This run uses the ASAP7 PDK with modified .lib files. The gates' delay, capacitance and power values were changed, so the results differ from those of the original ASAP7. The other PDK files (.lef, .gds, wire RC) are unchanged.

[src/rtl/pc_sequencer_pkg.sv]
// -----------------------------------------------------------------------------
// pc_sequencer_pkg
// Shared definitions for the program-counter sequencer:
//   PC_W     - width of the program counter (8 bits)
//   state_t  - sequencer FSM encoding, visible on the State port
// -----------------------------------------------------------------------------
package pc_sequencer_pkg;

    localparam int PC_W = 8;

    typedef enum logic [1:0] {
        IDLE  = 2'd0,
        FETCH = 2'd1,
        EXEC  = 2'd2,
        HALT  = 2'd3
    } state_t;

endpackage

[src/rtl/pc_sequencer_ret_stack.sv]
// -----------------------------------------------------------------------------
// ret_stack
// LIFO return-address stack for the PC sequencer.
// Ports:
//   clk   - clock, rising-edge updates
//   rst_n - asynchronous active-low reset (empties the stack)
//   push  - write din on top (ignored when full)
//   pop   - remove top entry (ignored when empty)
//   din   - value to push
//   dout  - current top-of-stack value (zero when empty)
//   full  - DEPTH entries held
//   empty - no entries held
// push has priority if both are asserted in the same cycle.
// -----------------------------------------------------------------------------
module ret_stack #(
    parameter int DEPTH = 4,
    parameter int WIDTH = 8
) (
    input  logic             clk,
    input  logic             rst_n,
    input  logic             push,
    input  logic             pop,
    input  logic [WIDTH-1:0] din,
    output logic [WIDTH-1:0] dout,
    output logic             full,
    output logic             empty
);

    localparam int CW = $clog2(DEPTH + 1);
    localparam int AW = (DEPTH > 1) ? $clog2(DEPTH) : 1;

    logic [CW-1:0]    count;
    logic [WIDTH-1:0] mem [DEPTH];
    logic [AW-1:0]    top_idx;
    logic [AW-1:0]    wr_idx;

    assign full    = (count == CW'(DEPTH));
    assign empty   = (count == '0);
    assign top_idx = AW'(count - CW'(1));
    assign wr_idx  = AW'(count);
    assign dout    = empty ? '0 : mem[top_idx];

    // NOTE: sequential state uses non-blocking (<=) so every register samples
    // pre-edge values regardless of statement order.
    always_ff @(posedge clk or negedge rst_n) begin
        if (!rst_n) begin
            count <= '0;
        end else if (push && !full) begin
            count <= count + CW'(1);
        end else if (pop && !empty) begin
            count <= count - CW'(1);
        end
    end

    // NOTE: the storage array is deliberately not reset; the count alone
    // defines which entries are valid, and a reset-free array maps to RAM.
    always_ff @(posedge clk) begin
        if (push && !full) begin
            mem[wr_idx] <= din;
        end
    end

endmodule

[src/rtl/pc_sequencer.sv]
// -----------------------------------------------------------------------------
// pc_sequencer
// Four-state (IDLE/FETCH/EXEC/HALT) sequencer that computes the next value of
// an external 8-bit PC register. Outputs decode combinationally from the
// current state and inputs, so the PC loads on the edge that ends EXEC.
//
// Build option: define RET_STACK_EN to add a STACK_DEPTH x 8 return stack
// (Call pushes PCOut+1, Ret pops). Without it, Call acts as Jump, Ret is
// ignored and StackErr is tied low.
//
// Parameters:
//   RESET_VECTOR - PC value driven while in IDLE
//   STACK_DEPTH  - return-stack entries (RET_STACK_EN only)
// Ports:
//   Clock    in   clock, rising edge
//   Reset    in   asynchronous active-low reset
//   PCOut    in   [7:0] current PC register value
//   Start    in   leave IDLE or HALT
//   Stall    in   freeze sequencing this cycle
//   Branch, Taken, Jump, Call, Ret, Halt  in  EXEC-cycle control requests
//   Target   in   [7:0] branch/jump/call destination
//   PCIn     out  [7:0] next PC value
//   PCWrite  out  PC load enable
//   Fetch    out  instruction-fetch strobe
//   State    out  [1:0] current FSM state
//   StackErr out  sticky stack overflow/underflow flag
// -----------------------------------------------------------------------------
module pc_sequencer
    import pc_sequencer_pkg::*;
#(
    parameter logic [PC_W-1:0] RESET_VECTOR = 8'h00,
    parameter int              STACK_DEPTH  = 4
) (
    input  logic            Clock,
    input  logic            Reset,
    input  logic [PC_W-1:0] PCOut,
    input  logic            Start,
    input  logic            Stall,
    input  logic            Branch,
    input  logic            Taken,
    input  logic            Jump,
    input  logic            Call,
    input  logic            Ret,
    input  logic            Halt,
    input  logic [PC_W-1:0] Target,
    output logic [PC_W-1:0] PCIn,
    output logic            PCWrite,
    output logic            Fetch,
    output logic [1:0]      State,
    output logic            StackErr
);

    state_t          state;
    state_t          next_state;
    logic [PC_W-1:0] pc_seq;

    // Wraps naturally at 8 bits: 8'hFF + 1 = 8'h00.
    assign pc_seq = PCOut + PC_W'(1);
    assign State  = state;

`ifdef RET_STACK_EN
    logic            stk_push;
    logic            stk_pop;
    logic            stk_full;
    logic            stk_empty;
    logic [PC_W-1:0] stk_top;
    logic            err_set;
    logic            stack_err;

    ret_stack #(
        .DEPTH (STACK_DEPTH),
        .WIDTH (PC_W)
    ) u_ret_stack (
        .clk   (Clock),
        .rst_n (Reset),
        .push  (stk_push),
        .pop   (stk_pop),
        .din   (pc_seq),
        .dout  (stk_top),
        .full  (stk_full),
        .empty (stk_empty)
    );

    assign StackErr = stack_err;
`else
    logic unused_ok;
    assign unused_ok = ^{Ret, (STACK_DEPTH > 0)};
    assign StackErr  = 1'b0;
`endif

    // NOTE: every output of this block gets a default first, so no path
    // leaves a variable unassigned and no latch is inferred.
    always_comb begin
        next_state = state;
        PCIn       = PCOut;
        PCWrite    = 1'b0;
        Fetch      = 1'b0;
`ifdef RET_STACK_EN
        stk_push   = 1'b0;
        stk_pop    = 1'b0;
        err_set    = 1'b0;
`endif
        unique case (state)
            IDLE: begin
                PCIn    = RESET_VECTOR;
                PCWrite = 1'b1;
                if (Start) next_state = FETCH;
            end
            FETCH: begin
                Fetch = 1'b1;
                if (!Stall) next_state = EXEC;
            end
            EXEC: begin
                // Stall freezes the cycle entirely; otherwise Halt wins over
                // every other request and suppresses the PC write.
                if (!Stall) begin
                    if (Halt) begin
                        next_state = HALT;
                    end else begin
                        next_state = FETCH;
                        PCWrite    = 1'b1;
`ifdef RET_STACK_EN
                        if (Ret) begin
                            if (stk_empty) begin
                                PCIn    = pc_seq;
                                err_set = 1'b1;
                            end else begin
                                PCIn    = stk_top;
                                stk_pop = 1'b1;
                            end
                        end else if (Call) begin
                            PCIn = Target;
                            if (stk_full) err_set  = 1'b1;
                            else          stk_push = 1'b1;
                        end else if (Jump || (Branch && Taken)) begin
                            PCIn = Target;
                        end else begin
                            PCIn = pc_seq;
                        end
`else
                        if (Call || Jump || (Branch && Taken)) PCIn = Target;
                        else                                   PCIn = pc_seq;
`endif
                    end
                end
            end
            HALT: begin
                if (Start) next_state = FETCH;
            end
            default: next_state = IDLE;
        endcase
    end

    always_ff @(posedge Clock or negedge Reset) begin
        if (!Reset) begin
            state     <= IDLE;
`ifdef RET_STACK_EN
            stack_err <= 1'b0;
`endif
        end else begin
            state     <= next_state;
`ifdef RET_STACK_EN
            if (err_set) stack_err <= 1'b1;
`endif
        end
    end

endmodule
[config.mk]
export PLATFORM = asap7
export DESIGN_NAME = pc_sequencer
export DESIGN_NICKNAME = d
export VERILOG_FILES = /design/src/rtl/pc_sequencer_pkg.sv /design/src/rtl/pc_sequencer_ret_stack.sv /design/src/rtl/pc_sequencer.sv
export SDC_FILE = /design/constraint.sdc
export NUM_CORES = 1
export LEC_CHECK = 0
export BC_NLDM_LIB_FILES = /design/modified/asap7sc7p5t_AO_RVT_FF_nldm_211120.lib /design/modified/asap7sc7p5t_INVBUF_RVT_FF_nldm_220122.lib /design/modified/asap7sc7p5t_OA_RVT_FF_nldm_211120.lib /design/modified/asap7sc7p5t_SIMPLE_RVT_FF_nldm_211120.lib /design/modified/asap7sc7p5t_SEQ_RVT_FF_nldm_220123.lib
export BUFFER_PORTS_ARGS = -buffer_cell BUFx2_ASAP7_75t_R
export CORE_MARGIN = 1
export CORE_UTILIZATION = 48
export CORNER = BC
export DETAILED_ROUTE_END_ITERATION = 12
export PLACE_DENSITY = 0.85
export SLEW_MARGIN = 20
export SYNTH_ARGS = -nofsm -noshare
export SYNTH_HDL_FRONTEND = slang
export SYNTH_SLANG_ARGS = --single-unit
[constraint.sdc]
# times in ps, capacitances in fF
create_clock -name Clock -period 460 [get_ports Clock]
set_clock_uncertainty 10 [all_clocks]
set_input_delay 92 -clock Clock [delete_from_list [all_inputs] [get_ports Clock]]
set_output_delay 92 -clock Clock [all_outputs]
set_load 2 [all_outputs]
[asap7_excerpts/config.mk]
# From asap7/config.mk (excerpt)
# The design's config.mk overrides what is set with ?=.
export DONT_USE_CELLS          = *x1p*_ASAP7* *xp*_ASAP7*
export DONT_USE_CELLS          += SDF* ICG*
export MIN_ROUTING_LAYER       ?= M2
export MIN_CLK_ROUTING_LAYER   ?= M4
export MAX_ROUTING_LAYER       ?= M7
[asap7_excerpts/tech.lef]
# From asap7/lef/asap7_tech_1x_201209.lef (excerpt)
LAYER M1
  TYPE ROUTING ;
  DIRECTION VERTICAL ;
  PITCH 0.036 ;
  WIDTH 0.018 ;
END M1
LAYER M2
  TYPE ROUTING ;
  DIRECTION HORIZONTAL ;
  WIDTH 0.018 ;
  PITCH 0.045 0.036 ;
END M2
LAYER M3
  TYPE ROUTING ;
  DIRECTION VERTICAL ;
  PITCH 0.036 ;
  WIDTH 0.018 ;
END M3
LAYER M4
  TYPE ROUTING ;
  DIRECTION HORIZONTAL ;
  PITCH 0.048 ;
  WIDTH 0.024 ;
END M4
LAYER M5
  TYPE ROUTING ;
  DIRECTION VERTICAL ;
  PITCH 0.048 ;
  WIDTH 0.024 ;
END M5
LAYER M6
  TYPE ROUTING ;
  DIRECTION HORIZONTAL ;
  PITCH 0.064 ;
  WIDTH 0.032 ;
END M6
LAYER M7
  TYPE ROUTING ;
  DIRECTION VERTICAL ;
  PITCH 0.064 ;
  WIDTH 0.032 ;
  TYPE ROUTING ;
  DIRECTION VERTICAL ;
END M7
# From asap7/lef/asap7sc7p5t_28_R_1x_220121a.lef (excerpt)
SITE asap7sc7p5t
  CLASS CORE ;
  SIZE 0.054 BY 0.270 ;
END asap7sc7p5t
[asap7_excerpts/setRC.tcl]
# From asap7/setRC.tcl (excerpt)
# kohm/um and fF/um, for estimates until the routed wires are extracted.
set_layer_rc -layer M2 -resistance 4.62311E-02 -capacitance 1.84542E-01
set_layer_rc -layer M3 -resistance 3.63251E-02 -capacitance 1.53955E-01
set_layer_rc -layer M4 -resistance 2.03083E-02 -capacitance 1.89434E-01
set_layer_rc -layer M5 -resistance 1.93005E-02 -capacitance 1.71593E-01
set_layer_rc -layer M6 -resistance 1.18619E-02 -capacitance 1.76146E-01
set_layer_rc -layer M7 -resistance 1.25311E-02 -capacitance 1.47030E-01
set_wire_rc -signal -resistance 3.23151E-02 -capacitance 1.73323E-01
set_wire_rc -clock -resistance 5.13971E-02 -capacitance 1.44549E-01
[asap7_excerpts/modified/cells.lib]
/* Modified .lib (not the original ASAP7 values) */
/* An excerpt, not the whole library; the values are the modified ones that the flow read. Cells:
   for some kinds of gate, the type with the most instances after synthesis (run 1). Some cells of
   the worst setup path after layout (run 1) are included. Some of that path's arcs have their delay
   table, with only the index points near the path's slews and loads. Of an arc's conditions, only
   those that set its delay on the path are kept. The other tables are samples, cut to their first
   index points. Units and nominal conditions, the same in each file, are given once. Everything
   else is left out. */
/* /design/modified/asap7sc7p5t_AO_RVT_FF_nldm_211120.lib (modified) */
library (asap7sc7p5t_AO_RVT_FF_nldm_211120) {
  delay_model : table_lookup;
  capacitive_load_unit (1,ff);
  leakage_power_unit : "1pW";
  time_unit : "1ps";
  voltage_unit : "1V";
  input_threshold_pct_fall : 50;
  input_threshold_pct_rise : 50;
  nom_voltage : 0.77;
  output_threshold_pct_fall : 50;
  output_threshold_pct_rise : 50;
  slew_lower_threshold_pct_fall : 10;
  slew_lower_threshold_pct_rise : 10;
  slew_upper_threshold_pct_fall : 90;
  slew_upper_threshold_pct_rise : 90;
  lu_table_template (delay_template_7x7_x1) {
    variable_1 : input_net_transition;
    variable_2 : total_output_net_capacitance;
  }
  power_lut_template (power_template_7x7_x1) {
    variable_1 : input_transition_time;
    variable_2 : total_output_net_capacitance;
  }
  cell (AO21x1_ASAP7_75t_R) {
    area : 0.08748;
    leakage_power () {
      value : 99.2383;
    }
    pin (Y) {
      direction : output;
      function : "(A1 * A2) + (B)";
      internal_power () {
        related_pin : "B";
        when : "(!A1 * !A2)";
        rise_power (power_template_7x7_x1) {
          index_1 ("5, 10, 20");
          index_2 ("0.72, 1.44");
          values ( \
            "0.118335, 0.123902", \
            "0.112653, 0.117234", \
            "0.109326, 0.113478" \
          );
        }
      }
    }
    pin (A1) {
      direction : input;
      capacitance : 0.589008;
    }
    pin (A2) {
      direction : input;
      capacitance : 0.602464;
    }
    pin (B) {
      direction : input;
      capacitance : 0.60274;
    }
  }
  cell (AOI211x1_ASAP7_75t_R) {
    area : 0.17496;
    pin (Y) {
      direction : output;
      function : "(!A1 * !B * !C) + (!A2 * !B * !C)";
      timing () {
        related_pin : "A2";
        timing_sense : negative_unate;
        timing_type : combinational;
        cell_fall (delay_template_7x7_x1) {
          index_1 ("5, 10, 20");
          index_2 ("5.76, 11.52, 23.04");
          values ( \
            "42.0446, 72.2355, 132.42", \
            "43.9719, 73.9674, 134.211", \
            "47.8476, 77.8948, 138.119" \
          );
        }
      }
    }
    pin (A1) {
      direction : input;
      capacitance : 0.869981;
    }
    pin (A2) {
      direction : input;
      capacitance : 0.94715;
    }
    pin (B) {
      direction : input;
      capacitance : 0.926319;
    }
    pin (C) {
      direction : input;
      capacitance : 1.0067;
    }
  }
}
/* /design/modified/asap7sc7p5t_INVBUF_RVT_FF_nldm_220122.lib (modified) */
library (asap7sc7p5t_INVBUF_RVT_FF_nldm_211120) {
  lu_table_template (delay_template_7x7_x1) {
    variable_1 : input_net_transition;
    variable_2 : total_output_net_capacitance;
  }
  cell (BUFx2_ASAP7_75t_R) {
    area : 0.0729;
    leakage_power () {
      value : 192.223;
    }
    pin (Y) {
      direction : output;
      function : "A";
      timing () {
        related_pin : "A";
        timing_sense : positive_unate;
        timing_type : combinational;
        cell_rise (delay_template_7x7_x1) {
          index_1 ("5, 10");
          index_2 ("1.44, 2.88, 5.76");
          values ( \
            "16.5546, 19.5381, 24.8285", \
            "18.5437, 21.5197, 26.8133" \
          );
        }
        cell_fall (delay_template_7x7_x1) {
          index_1 ("10, 20, 40");
          index_2 ("1.44, 2.88, 5.76");
          values ( \
            "19.3926, 22.2462, 27.1304", \
            "23.4246, 26.2894, 31.1771", \
            "29.5579, 32.5897, 37.644" \
          );
        }
      }
    }
    pin (A) {
      direction : input;
      capacitance : 0.421241;
    }
  }
  cell (INVx1_ASAP7_75t_R) {
    area : 0.04374;
    leakage_power () {
      value : 41.0964;
    }
    pin (Y) {
      direction : output;
      function : "!A";
      timing () {
        related_pin : "A";
        timing_sense : negative_unate;
        timing_type : combinational;
        cell_rise (delay_template_7x7_x1) {
          index_1 ("5, 10");
          index_2 ("0.72, 1.44, 2.88");
          values ( \
            "6.28063, 8.66876, 13.3451", \
            "8.06795, 10.7023, 15.3576" \
          );
        }
      }
    }
    pin (A) {
      direction : input;
      capacitance : 0.546973;
    }
  }
}
/* /design/modified/asap7sc7p5t_OA_RVT_FF_nldm_211120.lib (modified) */
library (asap7sc7p5t_OA_RVT_FF_nldm_211120) {
  lu_table_template (delay_template_7x7_x1) {
    variable_1 : input_net_transition;
    variable_2 : total_output_net_capacitance;
  }
  cell (OA211x2_ASAP7_75t_R) {
    area : 0.11664;
    leakage_power () {
      value : 139.535;
    }
    pin (Y) {
      direction : output;
      function : "(A1 * B * C) + (A2 * B * C)";
    }
    pin (A1) {
      direction : input;
      capacitance : 0.503284;
    }
    pin (A2) {
      direction : input;
      capacitance : 0.53049;
    }
    pin (B) {
      direction : input;
      capacitance : 0.406426;
    }
    pin (C) {
      direction : input;
      capacitance : 0.415953;
    }
  }
  cell (OA22x2_ASAP7_75t_R) {
    area : 0.1458;
    pin (Y) {
      direction : output;
      function : "(A1 * B1) + (A1 * B2) + (A2 * B1) + (A2 * B2)";
      timing () {
        related_pin : "A2";
        timing_sense : positive_unate;
        timing_type : combinational;
        when : "(!A1 * B1 * !B2)";
        cell_fall (delay_template_7x7_x1) {
          index_1 ("10, 20");
          index_2 ("1.44, 2.88");
          values ( \
            "26.4427, 30.0581", \
            "30.5212, 34.1255" \
          );
        }
      }
    }
    pin (A1) {
      direction : input;
      capacitance : 0.568057;
    }
    pin (A2) {
      direction : input;
      capacitance : 0.60412;
    }
    pin (B1) {
      direction : input;
      capacitance : 0.523779;
    }
    pin (B2) {
      direction : input;
      capacitance : 0.574932;
    }
  }
}
/* /design/modified/asap7sc7p5t_SIMPLE_RVT_FF_nldm_211120.lib (modified) */
library (asap7sc7p5t_SIMPLE_RVT_FF_nldm_250407) {
  lu_table_template (delay_template_7x7) {
    variable_1 : input_net_transition;
    variable_2 : total_output_net_capacitance;
  }
  power_lut_template (power_template_7x7) {
    variable_1 : input_transition_time;
    variable_2 : total_output_net_capacitance;
  }
  cell (AND3x1_ASAP7_75t_R) {
    area : 0.08748;
    cell_leakage_power : 124.451;
    leakage_power () {
      value : 124.451;
    }
    pin (Y) {
      direction : output;
      function : "(A * B * C)";
      timing () {
        related_pin : "A";
        timing_sense : positive_unate;
        timing_type : combinational;
        cell_rise (delay_template_7x7) {
          index_1 ("5, 10, 20");
          index_2 ("0.72, 1.44");
          values ( \
            "25.9757, 30.1974", \
            "28.0466, 32.2448", \
            "32.1515, 36.3718" \
          );
        }
      }
      internal_power () {
        related_pin : "C";
        rise_power (power_template_7x7) {
          index_1 ("5, 10, 20");
          index_2 ("0.72, 1.44, 2.88");
          values ( \
            "0.264351, 0.27153, 0.280193", \
            "0.256556, 0.263658, 0.272348", \
            "0.249324, 0.25397, 0.261711" \
          );
        }
      }
    }
    pin (A) {
      direction : input;
      capacitance : 0.476925;
    }
    pin (B) {
      direction : input;
      capacitance : 0.447086;
    }
    pin (C) {
      direction : input;
      capacitance : 0.471154;
    }
  }
  cell (NAND2x1_ASAP7_75t_R) {
    area : 0.08748;
    cell_leakage_power : 152.618;
    leakage_power () {
      value : 152.618;
    }
    pin (Y) {
      direction : output;
      function : "(!A) + (!B)";
      timing () {
        related_pin : "A";
        timing_sense : negative_unate;
        timing_type : combinational;
        cell_rise (delay_template_7x7) {
          index_1 ("5, 10, 20");
          index_2 ("0.72, 1.44");
          values ( \
            "8.68553, 10.9281", \
            "10.5213, 12.7772", \
            "13.7696, 16.4538" \
          );
        }
      }
    }
    pin (A) {
      direction : input;
      capacitance : 1.12214;
    }
    pin (B) {
      direction : input;
      capacitance : 1.12377;
    }
  }
  cell (NOR2x1_ASAP7_75t_R) {
    area : 0.08748;
    cell_leakage_power : 101.838;
    leakage_power () {
      value : 101.838;
    }
    pin (Y) {
      direction : output;
      function : "(!A * !B)";
      timing () {
        related_pin : "A";
        timing_sense : negative_unate;
        timing_type : combinational;
        cell_rise (delay_template_7x7) {
          index_1 ("5, 10");
          index_2 ("0.72, 1.44");
          values ( \
            "11.3263, 14.4797", \
            "13.3608, 16.6148" \
          );
        }
      }
    }
    pin (A) {
      direction : input;
      capacitance : 0.827974;
    }
    pin (B) {
      direction : input;
      capacitance : 0.839184;
    }
  }
  cell (OR3x1_ASAP7_75t_R) {
    area : 0.08748;
    cell_leakage_power : 117.947;
    leakage_power () {
      value : 117.947;
    }
    pin (Y) {
      direction : output;
      function : "(A) + (B) + (C)";
      timing () {
        related_pin : "C";
        timing_sense : positive_unate;
        timing_type : combinational;
        cell_fall (delay_template_7x7) {
          index_1 ("80, 160, 320");
          index_2 ("0.72, 1.44");
          values ( \
            "40.9937, 44.8937", \
            "50.4863, 54.6704", \
            "66.7178, 71.372" \
          );
        }
      }
    }
    pin (A) {
      direction : input;
      capacitance : 0.464123;
    }
    pin (B) {
      direction : input;
      capacitance : 0.435363;
    }
    pin (C) {
      direction : input;
      capacitance : 0.45885;
    }
  }
  cell (TIEHIx1_ASAP7_75t_R) {
    area : 0.04374;
    cell_leakage_power : 1.83347;
    leakage_power () {
      value : 1.83347;
    }
    pin (H) {
      direction : output;
      function : "1";
    }
  }
}
/* /design/modified/asap7sc7p5t_SEQ_RVT_FF_nldm_220123.lib (modified) */
library (asap7sc7p5t_SEQ_RVT_FF_nldm_220123) {
  lu_table_template (delay_template_7x7) {
    variable_1 : input_net_transition;
    variable_2 : total_output_net_capacitance;
  }
  power_lut_template (passive_power_template_7x1) {
    variable_1 : input_transition_time;
  }
  cell (DFFASRHQNx1_ASAP7_75t_R) {
    area : 0.37908;
    leakage_power () {
      value : 297.447;
    }
    pin (QN) {
      direction : output;
      function : "IQN";
      timing () {
        related_pin : "CLK";
        timing_sense : non_unate;
        timing_type : rising_edge;
        cell_rise (delay_template_7x7) {
          index_1 ("5, 10");
          index_2 ("0.72, 1.44");
          values ( \
            "47.6576, 52.2138", \
            "49.6121, 54.1813" \
          );
        }
      }
    }
    pin (CLK) {
      direction : input;
      capacitance : 0.442774;
      internal_power () {
        when : "(!D * !RESETN * !SETN * !QN)";
        rise_power (passive_power_template_7x1) {
          index_1 ("5, 10");
          values ( \
            "0.25422, 0.250542" \
          );
        }
      }
    }
    pin (D) {
      direction : input;
      capacitance : 0.548618;
    }
    pin (RESETN) {
      direction : input;
      capacitance : 0.70656;
    }
    pin (SETN) {
      direction : input;
      capacitance : 1.02472;
    }
    ff (IQN,IQNN) {
      clear : "!SETN";
      clocked_on : "CLK";
      next_state : "!D";
      preset : "!RESETN";
    }
  }
}
(results with the modified .lib)
The excerpt's cells in the synthesized netlist (run 1)
{"cell_type": "AND3x1", "count": 9, "total_area_um2": 0.787}
{"cell_type": "AO21x1", "count": 7, "total_area_um2": 0.612}
{"cell_type": "INVx1", "count": 7, "total_area_um2": 0.306}
{"cell_type": "OR3x1", "count": 5, "total_area_um2": 0.437}
{"cell_type": "BUFx2", "count": 5, "total_area_um2": 0.364}
{"cell_type": "OA211x2", "count": 4, "total_area_um2": 0.467}
{"cell_type": "AOI211x1", "count": 3, "total_area_um2": 0.525}
{"cell_type": "NAND2x1", "count": 3, "total_area_um2": 0.262}
{"cell_type": "DFFASRHQNx1", "count": 2, "total_area_um2": 0.758}
{"cell_type": "OA22x2", "count": 2, "total_area_um2": 0.292}
{"cell_type": "NOR2x1", "count": 2, "total_area_um2": 0.175}
{"cell_type": "TIEHIx1", "count": 1, "total_area_um2": 0.044}
{"cell_type": "types not in the excerpt (15)", "count": 34, "total_area_um2": 3.572}
{"cell_type": "total", "count": 84, "total_area_um2": 8.602}

Cell delays on the worst setup path of the routed design (run 1)
With extracted wires. A load is pins plus wire; the timer also models wire resistance, so a delay can differ from the table's value at that load.
{"block": "layout_launch", "kind": "input port to output port", "port_arrival_ps": 92.0}
{"cell_type": "BUFx2", "arc": "A->Y", "edges": "rise->rise", "input_wire_delay_ps": 0.0, "in_slew_ps": 0.1, "load_fF": 1.91, "arc_delay_ps": 15.6}
{"cell_type": "AOI211x1", "arc": "A2->Y", "edges": "rise->fall", "input_wire_delay_ps": 0.1, "in_slew_ps": 11.5, "load_fF": 8.62, "arc_delay_ps": 58.7}
{"cell_type": "OR3x1", "arc": "C->Y", "edges": "fall->fall", "input_wire_delay_ps": 0.7, "in_slew_ps": 116.2, "load_fF": 0.54, "arc_delay_ps": 44.3}
{"cell_type": "OA211x2", "arc": "B->Y", "edges": "fall->fall", "input_wire_delay_ps": 0.0, "in_slew_ps": 13.0, "load_fF": 0.68, "arc_delay_ps": 36.9}
{"cell_type": "OA22x2", "arc": "A2->Y", "edges": "fall->fall", "input_wire_delay_ps": 0.1, "in_slew_ps": 12.9, "load_fF": 0.54, "arc_delay_ps": 25.4}
{"cell_type": "BUFx2", "arc": "A->Y", "edges": "fall->fall", "input_wire_delay_ps": 0.0, "in_slew_ps": 10.1, "load_fF": 2.14, "arc_delay_ps": 20.8}
{"block": "layout_path_end", "arrival_time_ps": 294.7, "required_time_ps": 358.0, "setup_slack_ps": 63.3}

(results with the modified .lib)
==> results of run 1 <==
[cells in the final DEF, fill, tap and decap left out, drive strengths merged, types with 2 or more instances in the layout]
master     count
AND3           9
OA211          4
NAND2          3
NOR2           2
AND4           5
BUF           40
AND5           2
OR2            3
AO22           2
AND2           7
DFFASRHQN      2
AOI211         3
TIEHI          2
OA21           2
AO21           7
OAI21          2
OR3            6
INV            8
OA22           2
AO32           4
[synthesized netlist by cell type (all sizes together)]
master / n
TIELO: 1
NAND2: 3
BUF: 7
AND5: 2
AO32: 4
AO211: 1
OA21: 2
AND4: 5
AND3: 9
AO221: 1
AO21: 7
OA22: 2
AND2: 7
OR3: 6
OA211: 4
INV: 8
AOI211: 3
OR2: 3
NOR2: 2
AO22: 2
TIEHI: 1
DFFASRHQN: 2
OAI21: 2
[layer usage]
layer / GRT usage [%] / part of all wire [%] / up-vias
M7: 0 / 0 / -
M6: 0 / 0 / 0
M5: 4.513 / 11 / 0
M4: 3.244 / 15 / 27
M3: 15.49 / 48 / 84
M2: 13.56 / 25 / 478
M1: - / - / 381
[final timing paths]
path | end | slack (ps) | cells past startpoint
min in group Clock | State[1] | 67 | 1
max in group asynchronous | State[1] | 387 | 1
hold reg to reg | State[1] | 67 | 1
hold / removal | State[0] | 40 | 1
setup / recovery | PCIn[2] | 63 | 6
setup reg to reg | State[1] | 265 | 3
[where the power goes]
| group | total (µW) | internal [µW] | switching [µW] | leakage, µW |
|---|---|---|---|---|
| sequential | 16.1 | 9.10 | 7.00 | 0.000370 |
| clock | 8.37 | 5.41 | 2.96 | 0.000288 |
| combinational | 81.9 | 40.2 | 41.7 | 0.0109 |
| total | 106 | 54.8 | 51.6 | 0.0116 |
[area by class of cell]
cell class,count,area [µm²]
clock buffer,3,0.2187
fill,114,4.928
inverter,8,0.3791
multi-input combinational,65,6.838
sequential,2,0.7582
tap,30,0.8748
tie,3,0.1312
timing repair buffer,37,2.712
[logic make-up after synthesis]
family,Yosys count,synth area share [%]
AOI/OAI and AO/OA,28,40.17
buffers and inverters,15,10.68
and+or+nand+nor,37,39.32
DFF,2,8.814
other,2,1.017
[through the flow]
stage	power [µW]	std cells
after floorplan	77.21	85
after global placement	96.71	145
after detailed placement	98.00	145
after CTS	106.6	148
after global routing	111.6	148
final	106.4	148
[critical path: stages]
cell and delay, ps:
BUFx2_ASAP7_75t_R 16, AOI211x1_ASAP7_75t_R 59, OR3x1_ASAP7_75t_R 44, OA211x2_ASAP7_75t_R 37
OA22x2_ASAP7_75t_R 25, BUFx2_ASAP7_75t_R 21
==> qor.txt, run 1 <==
======================================================================================
Status                                                                    finished clean
Post-Place Worst Slack                                                        64.71 ps
Drt pass-1 iters                                                                     2
Final setup violating endpoints                                                      0
Total global routing overflow                                                        0
Clock root buffer master                                                  BUFx2_ASAP7_75t_R
Starting density of the core                                                    51.08%
Via count of the first global-routing pass                                         949
Resize count post-CTS                                                                0
Sinks on the clock net                                                               2
Final worst-path setup slack                                                  63.33 ps
Pins Over Slew Limit                                                                 0
Count of max-cap constraint violations                                               0
Number of synthesized register bits                                                  2
Worst min-delay path category                                                 in2async
Core ar.                                                                     16.84 µm²
Total setup buffers inserted after CTS                                               0
Count of different cell masters after synthesis                                     27
M3 WL post-DR                                                                   107 µm
F_max                                                                        2.521 GHz
Time the final worst path needs with I/O delays and setup                     396.7 ps
Critical Path RT                                                                358 ps
Post-detailed-route DRC marker count                                                 0
Final period util                                                               86.23%
Total die area                                                               38.85 µm²
Final weighted congestion of routability-driven global placement                0.4649
Top-Level Pins                                                                      39
Post-synthesis instance area                                                 8.602 µm²
Via/cell ratio                                                                   6.554
Final WL                                                                        223 µm
Yosys top cell by area                                                    AND3x1_ASAP7_75t_R
Final design instance area without fill                                      11.91 µm²
Yosys warnings                                                                       1
Antenna-violating nets left                                                          0
CTS tree                                                                          done
Largest cells by area after synthesis                                     AND3x1_ASAP7_75t_R (9.2%), DFFASRHQNx1_ASAP7_75t_R (8.8%), AND2x2_ASAP7_75t_R (7.1%)
Number of rows in the core area                                                     15
M4 Routed Length                                                                 33 µm
Final-report hold violation count                                                    0
Final routed wire length divided by cell count                                1.507 µm
H-Tree Level Count                                                                   1
Count of mapped cells out of synthesis                                              84
Fin Hold WS                                                                   40.05 ps
Share of final-layout standard cells stronger than drive strength 1             52.54%
Die boundary height                                                           6.233 µm
Clock Latency Late Sink                                                          31 ps
First-pass GRT wire length                                                      363 µm
Clock slew at the register clock pins of the worst setup and hold paths           7 ps
Routed M2 length                                                                 56 µm
Critical path launch point                                                       Taken
Post-DP HPWL                                                                  179.2 µm
Inserted Clock Buffers                                                               3
Highest net fanout along the worst path                                             13
Total of hold buffers inserted after clock tree synthesis                            0
Dpl cell area                                                                11.69 µm²
Maximum clock insertion buffer count                                                 2
Final design utilization                                                        70.74%
Remaining max-slew budget at the tightest pin                                   63.66%
Pin count of the biggest net entering global routing                                14
Number of DRC markers after the initial detailed-route iteration                    25
Die X                                                                         6.233 µm
Leak pwr                                                                    0.01155 µW
# nets final                                                                       146
Transition at the pin with the smallest max-transition slack                  116.3 ps
Endpoint arrival time on the critical path                                      295 ps
# diodes                                                                             0
Syn avg cell area                                                           0.1024 µm²
Crit start category                                                          input pin
Port bufs                                                                           36
Seq/Total Area, Yosys                                                           8.814%
Element type at the critical path end                                      output port
Flip-flop count of the largest register after layout                                 2
Ratio of total power to cell area                                          8931 nW/µm²
Share of Yosys cell area claimed by the top area cell type                      9.153%
CP Class                                                                        in2out
Origin of the critical flop-to-flop path                                      State[0]
Tot GR Track Use                                                                7.519%
Setup repair after global routing missed its margin                                 no
Growth of design area from synthesis to finish                                  38.48%
Count of vias placed by the detailed router                                        970
Setup total negative slack                                                        0 ps
Maximum vdd drop                                                            0.002367 V
======================================================================================
Note: power is estimated with default switching activity, not from simulation.
==> run 2, diff against run 1 <==
==> constraint.sdc (replaced) <==
# times in ps, capacitances in fF
create_clock -name Clock -period 460 [get_ports Clock]
set_clock_uncertainty 10 [all_clocks]
set_input_delay 69 -clock Clock [delete_from_list [all_inputs] [get_ports Clock]]
set_output_delay 69 -clock Clock [all_outputs]
set_load 2 [all_outputs]
(results with the modified .lib)
==> qor.txt, run 2 (same netlist as run 1, synthesis figures left out) <==
======================================================================================
Status                                                                    finished clean
Port bufs                                                                           36   unchanged
Final worst-path setup slack                                                  90.94 ps   +27.61 ps
Via count of the first global-routing pass                                       1,002   +5.6%
M3 WL post-DR                                                                   110 µm   +2.8%
Remaining max-slew budget at the tightest pin                                   61.15%   -2.5 points
First-pass GRT wire length                                                      370 µm   +1.9%
# nets final                                                                       145   -0.68%
Total setup buffers inserted after CTS                                               0   unchanged
Number of DRC markers after the initial detailed-route iteration                    31   +24%
Via/cell ratio                                                                   6.701   +2.2%
Ratio of total power to cell area                                          8950 nW/µm²   +0.21%
Reg2Reg Setup Slack                                                             261 ps   -5 ps
Setup repair after global routing missed its margin                                 no
Top-Level Pins                                                                      39   unchanged
Drt pass-1 iters                                                                     2   unchanged
Growth of design area from synthesis to finish                                  37.46%
Tot GR Track Use                                                                7.661%   +0.14 points
Leading cell types in the layout, fill and taps excluded                  BUFx2_ASAP7_75t_R (39), AND3x1_ASAP7_75t_R (9), INVx1_ASAP7_75t_R (7), AND2x2_ASAP7_75t_R (7), AO21x1_ASAP7_75t_R (7)
Highest net fanout along the worst path                                             16   +3
Inserted Clock Buffers                                                               3   unchanged
CP Class                                                                        in2out
Routed M2 length                                                                 63 µm   +13%
Clock root buffer master                                                  BUFx2_ASAP7_75t_R
Total global routing overflow                                                        0   unchanged
Die boundary height                                                           6.233 µm   unchanged
Final setup violating endpoints                                                      0   unchanged
Time the final worst path needs with I/O delays and setup                     369.1 ps   -27.61 ps
Pins Over Slew Limit                                                                 0   unchanged
Final period util                                                               80.23%   -6.0 points
Maximum vdd drop                                                            0.002014 V   -15%
Element type at the critical path end                                      output port
Share of final-layout standard cells stronger than drive strength 1             52.14%   -0.41 points
Post-DP HPWL                                                                    178 µm   -0.67%
Tot Pwr                                                                       105.8 µW   -0.52%
# diodes                                                                             0   unchanged
Die X                                                                         6.233 µm   unchanged
Core ar.                                                                     16.84 µm²   unchanged
Total of hold buffers inserted after clock tree synthesis                            0   unchanged
Final WL                                                                        226 µm   +1.3%
Number of rows in the core area                                                     15   unchanged
Sinks on the clock net                                                               2   unchanged
Worst min-delay path category                                                 in2async
F_max                                                                        2.710 GHz   +7.5%
Post-detailed-route DRC marker count                                                 0   unchanged
Flip-flop count of the largest register after layout                                 2   unchanged
H-Tree Level Count                                                                   1   unchanged
CTS tree                                                                          done
M4 Routed Length                                                                 29 µm   -12%
Resize count post-CTS                                                                0   unchanged
Clock slew at the register clock pins of the worst setup and hold paths           6 ps   about the same
Antenna-violating nets left                                                          0   unchanged
Maximum clock insertion buffer count                                                 2   unchanged
Crit start category                                                          input pin
Final weighted congestion of routability-driven global placement                0.4665   +0.34%
Most common cell after layout, fill and taps aside                        BUFx2_ASAP7_75t_R
Count of max-cap constraint violations                                               0   unchanged
Starting density of the core                                                    51.08%   unchanged
Critical Path RT                                                                381 ps   +23 ps
Pin count of the biggest net entering global routing                                17   +3
Final-report hold violation count                                                    0   unchanged
Final routed wire length divided by cell count                                1.537 µm   +2.0%
Endpoint arrival time on the critical path                                      290 ps   -5 ps
Setup total negative slack                                                        0 ps   unchanged
Leak pwr                                                                    0.01140 µW   -1.3%
Transition at the pin with the smallest max-transition slack                  124.3 ps   +8.005 ps
Total die area                                                               38.85 µm²   unchanged
Post-Place Worst Slack                                                        92.71 ps   +28.00 ps
Clock Latency Late Sink                                                          31 ps   about the same
Count of vias placed by the detailed router                                        985   +1.5%
======================================================================================
[run 2: power breakdown]
| group | switching (µW) | internal [µW] |
|---|---|---|
| logic | 41.6 | 40.2 |
| registers | 6.63 | 9.11 |
| clock network | 2.87 | 5.40 |
[run 2: layout make-up]
cell class	instances	area, µm²
well taps	30	0.8748
tie cells	3	0.1312
flip-flops and latches	2	0.7582
fillers	106	5.016
inverters	8	0.3791
repair buffers	36	2.624
multi-input cells	65	6.838
clock buffers	3	0.2187
[run 2: per-stage QoR]
step	instances	util, %	hold WS [ps]	area [µm²]
CTS	147	70.22	17.83	11.82
detailed placement	144	68.92	50.45	11.61
global route	147	70.22	16.72	11.82
finish	147	70.22	17.59	11.82
floorplan	85	-	37.19	8.646
global placement	144	68.92	49.62	11.61
[run 2: routing by layer]
layer | track usage (%) | part of all wire [%] | up-vias
M1 | - | - | 379
M2 | 13.87 | 28 | 489
M3 | 15.66 | 49 | 89
M4 | 2.781 | 13 | 28
M5 | 5.226 | 9.7 | 0
M6 | 0 | 0 | 0
M7 | 0 | 0 | -
[run 2: critical path, cell delays in order]
cell and delay [ps]:
BUFx2_ASAP7_75t_R 19, NOR2x1_ASAP7_75t_R 61, AND5x1_ASAP7_75t_R 64, AO21x1_ASAP7_75t_R 21
OR3x2_ASAP7_75t_R 33, BUFx2_ASAP7_75t_R 21
[run 2: final timing paths]
path | from | cells after the start | end
setup reg to reg | State[0] | 3 | State[1]
min in group Clock | Start | 2 | State[0]
max in group asynchronous | Reset | 1 | State[0]
hold reg to reg | State[0] | 1 | State[1]
setup / recovery | Stall | 6 | PCIn[6]
hold / removal | Reset | 1 | State[1]
